===== src/rtl/thistle_alu_pkg.sv =====
// Shared definitions for the multibyte ALU sequencer: op codes, FSM state
// encodings and the op-dependent initial carry.
package thistle_alu_pkg;

   localparam int ALU_W = 8;

   typedef enum logic [1:0] {
      OP_ADD  = 2'b00,
      OP_SUB  = 2'b01,
      OP_INC  = 2'b10,
      OP_PASS = 2'b11
   } alu_op_t;

   typedef enum logic [1:0] {
      ST_IDLE = 2'b00,
      ST_RUN  = 2'b01,
      ST_DONE = 2'b10
   } seq_state_t;

   // SUB is A + ~B + 1 and INC is A + 0 + 1, so both seed the chain with a carry.
   function automatic logic init_carry(input alu_op_t op);
      logic c;
      c = 1'b0;
      case (op)
         OP_SUB:  c = 1'b1;
         OP_INC:  c = 1'b1;
         default: c = 1'b0;
      endcase
      return c;
   endfunction

endpackage


===== src/rtl/alu_multibyte_seq.sv =====
// Byte-serial driver for an external 8-bit combinational alu: feeds operand
// bytes LSB first, chains the carry and assembles the wide result and flags.
module alu_multibyte_seq
   import thistle_alu_pkg::*;
#(
   parameter int NBYTES = 4
) (
   input  logic                  clk,
   input  logic                  rst,
   input  logic                  start,
   input  logic [1:0]            op,
   input  logic [8*NBYTES-1:0]   opA,
   input  logic [8*NBYTES-1:0]   opB,
   output logic                  busy,
   output logic                  done,
   output logic [8*NBYTES-1:0]   result,
   output logic                  carryFlag,
   output logic                  zeroFlag,
   output logic [7:0]            aluA,
   output logic [7:0]            aluB,
   output logic                  aluCarryIn,
   output logic                  aluEnB,
   input  logic [7:0]            aluOut,
   input  logic                  aluCarryOut
);

   localparam int W     = ALU_W * NBYTES;
   localparam int CNT_W = $clog2(NBYTES) + 1;

   seq_state_t        state;
   seq_state_t        state_next;
   alu_op_t           op_reg;
   logic [W-1:0]      sh_a;
   logic [W-1:0]      sh_b;
   logic [W-1:0]      res_sh;
   logic [CNT_W-1:0]  byte_idx;
   logic              carry_reg;
   logic              accept;
   logic              last_byte;
   logic [W-1:0]      assembled;

   assign accept    = (state == ST_IDLE) && start;
   assign last_byte = (byte_idx == CNT_W'(NBYTES - 1));

   // Incoming byte lands at the top while earlier bytes slide down, so after
   // NBYTES captures the first (least significant) byte sits at bit 0.
   assign assembled = (res_sh >> ALU_W) | (W'(aluOut) << (W - ALU_W));

   always_ff @(posedge clk or posedge rst) begin
      if (rst) begin
         state <= ST_IDLE;
      end else begin
         state <= state_next;
      end
   end

   // The alu port set is only driven from registered sources in RUN, so the
   // external alu sees stable inputs for the whole cycle.
   always_comb begin
      state_next = state;
      busy       = 1'b0;
      done       = 1'b0;
      aluA       = '0;
      aluB       = '0;
      aluCarryIn = 1'b0;
      aluEnB     = 1'b0;
      case (state)
         ST_IDLE: begin
            if (start) begin
               state_next = ST_RUN;
            end
         end
         ST_RUN: begin
            busy       = 1'b1;
            aluA       = sh_a[7:0];
            aluB       = (op_reg == OP_SUB) ? ~sh_b[7:0] : sh_b[7:0];
            aluEnB     = (op_reg == OP_ADD) || (op_reg == OP_SUB);
            aluCarryIn = carry_reg;
            if (last_byte) begin
               state_next = ST_DONE;
            end
         end
         ST_DONE: begin
            busy       = 1'b1;
            done       = 1'b1;
            state_next = ST_IDLE;
         end
         default: begin
            state_next = ST_IDLE;
         end
      endcase
   end

   always_ff @(posedge clk or posedge rst) begin
      if (rst) begin
         op_reg    <= OP_ADD;
         sh_a      <= '0;
         sh_b      <= '0;
         res_sh    <= '0;
         byte_idx  <= '0;
         carry_reg <= 1'b0;
         result    <= '0;
         carryFlag <= 1'b0;
         zeroFlag  <= 1'b0;
      end else if (accept) begin
         op_reg    <= alu_op_t'(op);
         sh_a      <= opA;
         sh_b      <= opB;
         byte_idx  <= '0;
         carry_reg <= init_carry(alu_op_t'(op));
      end else if (state == ST_RUN) begin
         res_sh    <= assembled;
         carry_reg <= aluCarryOut;
         sh_a      <= sh_a >> ALU_W;
         sh_b      <= sh_b >> ALU_W;
         byte_idx  <= byte_idx + CNT_W'(1);
         // Carry out of the top byte is reported, never folded into result.
         if (last_byte) begin
            result    <= assembled;
            carryFlag <= aluCarryOut;
            zeroFlag  <= (assembled == '0);
         end
      end
   end

endmodule


===== config.mk =====
export PLATFORM = ihp-sg13g2
export DESIGN_NAME = alu_multibyte_seq
export DESIGN_NICKNAME = d
export VERILOG_FILES = /design/src/rtl/thistle_alu_pkg.sv /design/src/rtl/alu_multibyte_seq.sv
export SDC_FILE = /design/constraint.sdc
export NUM_CORES = 1
export LEC_CHECK = 0
export ABC_AREA = 1
export BUFFER_PORTS_ARGS = -buffer_cell sg13g2_buf_2
export CORE_MARGIN = 20
export CORE_UTILIZATION = 49
export CTS_CLUSTER_SIZE = 4
export DETAILED_ROUTE_END_ITERATION = 10
export GPL_TIMING_DRIVEN = 0
export MAX_ROUTING_LAYER = Metal4
export PLACE_DENSITY_LB_ADDON = 0.08
export SYNTH_ARGS = -nofsm -noshare
export SYNTH_HDL_FRONTEND = slang
export SYNTH_SLANG_ARGS = --single-unit

===== constraint.sdc =====
create_clock -name clk -period 2.8 [get_ports clk]
set_input_delay 0.56 -clock clk [delete_from_list [all_inputs] [get_ports clk]]
set_output_delay 0.56 -clock clk [all_outputs]
set_load 0.02 [all_outputs]

==> qor_table.md <==
| Item | This run |
| --- | --- |
| Result of the run | finished, violations left |
| Failing checks | max-fanout violations |
| Maximum ir drop on the vdd rail | 6850 uV |
| H-tree depth | 5 |
| Worst slew margin relative to its limit | 88.8% |
| Post-CTS Setup Inserts | 0 |
| Worst endpoint data arrival time | 1610 ps |
| Pin count of the biggest net entering global routing | 17 |
| Worst Hold Margin | 286 ps |
| Pins over their fanout limit | 1 |
| Antenna violations before repair | 0 |
| Initial Util | 51.0% |
| Accumulated negative setup slack | 0 ps |
| LEAKAGE | 524 nW |
| Number of nets with antenna violations after routing | 0 |
| Mapped Cells | 587 |
| Global routing usage summed across all routing layers | 12.8% |
| Most frequent cells in the layout | sg13g2_buf_2 (143), sg13g2_dfrbpq_1 (130), sg13g2_nand2_1 (89), sg13g2_inv_1 (80), sg13g2_o21ai_1 (79) |
| Die Footprint | 34300 um2 |
| Hold/Removal Path Class | reg2reg |
| Routed Wire Length | 23.2 mm |
| Core Footprint | 20200 um2 |
| Final routed wire length divided by cell count | 28.1 um |
| Mean cell area of the mapped netlist | 17.6 um2 |
| Row Count | 37 |
| Number of failing hold endpoints at the final stage | 0 |
| Total number of clock tree sinks | 130 |
| Signed area change from the synthesized netlist to the final layout | 30.1% |
| Syn. warnings | 1 |
| Height of the chip | 185 um |
| Vias per Instance | 5.73 |
| Largest registers | result (32), sh_a (32), sh_b (32) |
| Maximum operating frequency | 462 MHz |
| Via count of the first global-routing pass | 5026 |
| Final critical-path share of the clock period | 77.3% |
| Total power after layout | 0.00872 W |
| Flip-flop and latch count after synthesis | 130 |
| Tmin final | 2170 ps |
| Num ports | 132 |
| Crit end category | output port |
| Antenna cell count | 0 |
| Netlist area before placement | 10300 um2 |
| Number of distinct library cells after synthesis | 22 |
| Setup repair after global routing missed its margin | no |
| Max Slew Vio Count | 0 |
| Type of the worst setup path | reg2out |
| Nets in the synthesized netlist | 665 |
| Proportion of layout cells with a drive suffix above 1 | 26.2% |
| Sequential area share after synthesis | 61.8% |
| Grt ovf | 0 |
| Final count of negative-setup-slack endpoints | 0 |
| DP Wirelength | 18.1 mm |
| Most frequent standard cell in the layout excluding fill and tap cells | sg13g2_buf_2 |
| Kind of start point of the critical path | flip-flop |
| Number of filler cells placed in the layout | 1006 |
| Total of cells resized after clock tree synthesis | 0 |
| Largest clock skew in the final design | 11.5 ps |
| Transition time of the tightest slew-check pin | 282 ps |
| Port buffer count | 131 |
| Clock root buffer | sg13g2_buf_8 |
| TritonCTS clock tree | done |
| Initial DRC Count | 271 |
| Biggest fanout along the worst timing path | 8 |
| CTS Hold Buffers Added | 0 |
| Reg-to-reg setup timing slack | 1150 ps |
| Initial DRT Pass Iterations | 5 |
| Required time of the critical path | 2240 ps |
| Max-cap violation count | 0 |
| Total CTS buffers | 49 |
| Clock insertion delay at the later pin of the skew report | 370 ps |
| Post-layout nets | 902 |
| Overall die width | 185 um |
| Number of tap cells inserted | 0 |
| Clk pin slew, worst setup/hold paths | 20 ps |
| Global-route wire length before repair | 35.0 mm |
| PD cells | 650 nW/um2 |
| Count of vias placed by the detailed router | 4725 |
| Global placement routability congestion | 0.645 |
| Detailed-route DRC error count | 0 |
| Maximum clock path buffer count | 3 |
==> cell usage after synthesis <==
master / instances / area [um2]
sg13g2_buf_8: 9 / 212
sg13g2_nor3_2: 1 / 16.3
sg13g2_nand2b_1: 2 / 18.1
sg13g2_a22oi_1: 34 / 369
sg13g2_a21o_1: 1 / 12.7
sg13g2_a21oi_1: 40 / 363
sg13g2_dfrbpq_1: 130 / 6370
sg13g2_inv_1: 79 / 430
sg13g2_nor2b_1: 4 / 36.3
sg13g2_nand3_1: 15 / 136
sg13g2_inv_4: 1 / 10.9
sg13g2_buf_4: 6 / 87.1
sg13g2_nor2_1: 56 / 406
sg13g2_nor2_2: 3 / 32.7
sg13g2_mux2_1: 13 / 236
sg13g2_xor2_1: 1 / 14.5
sg13g2_nand4_1: 1 / 10.9
sg13g2_o21ai_1: 79 / 717
sg13g2_buf_1: 8 / 58.1
sg13g2_nand2_1: 89 / 646
sg13g2_inv_2: 3 / 21.8
sg13g2_buf_2: 12 / 109
==> stage by stage <==
stage / instance area [um2] / utilization [%] / setup WS (ps) / std cells
2_1_floorplan: 10300 / - / 895 / 587
3_3_place_gp: 11500 / 56.9 / 387 / 718
3_5_place_dp: 11900 / 58.9 / 957 / 773
4_1_cts: 13400 / 66.4 / 606 / 824
5_1_grt: 13400 / 66.4 / 480 / 824
6_report: 13400 / 66.4 / 634 / 824
==> metal layers <==
layer	track usage, %	routed length (um)	part of all wire (%)	vias to the layer above
Metal1	-	-	-	2502
Metal2	24.4	13200	57	2159
Metal3	13.7	9610	41	64
Metal4	0	343	1.5	0
Metal5	-	0	0	-
==> kinds of logic (layout without fill, tap and decap cells) <==
kind of cell	after synthesis	in the layout	share of synthesized area (%)
AO/OA/AOI/OAI	154	154	14.2
buffers and inverters	118	355	9.01
XOR/XNOR	1	1	0.141
AND/OR/NAND/NOR	171	171	12.6
multiplexers	13	13	2.29
flip-flops	130	130	61.8
==> power by group <==
part / switching [W] / internal (W)
combinational: 0.00143 / 0.000938
sequential: 0.000275 / 0.00372
clock: 0.000666 / 0.00169
==> final cells by class <==
type,instances,area [um2],area share (%)
Sequential cell,130,6370,47.5
Multi-Input combinational cell,339,3020,22.5
Timing Repair Buffer,186,1590,11.8
Clock buffer,49,1500,11.2
Buffer,35,466,3.48
Inverter,83,464,3.46
Clock inverter,2,10.9,0.0811
==> final timing paths <==
check                               from        end  cells after the start
worst max-delay path            state[0]    aluB[6]                      9
worst min-delay path            sh_a[26]   sh_a[26]                      2
worst max register to register  state[0]   sh_b[23]                     11
worst min register to register  sh_a[26]   sh_a[26]                      2
max in group asynchronous            rst   sh_a[25]                      6
min in group asynchronous            rst  carryFlag                      3
==> critical path, cell delays in order, from the launching register on <==
cell	delay, ps
sg13g2_dfrbpq_1	200
sg13g2_inv_1	50
sg13g2_nor2_2	90
sg13g2_buf_8	90
sg13g2_buf_1	190
sg13g2_buf_2	160
sg13g2_buf_1	170
sg13g2_o21ai_1	70
sg13g2_a21oi_1	90
sg13g2_buf_2	120
No activity file was read; power rests on OpenSTA's default activity.
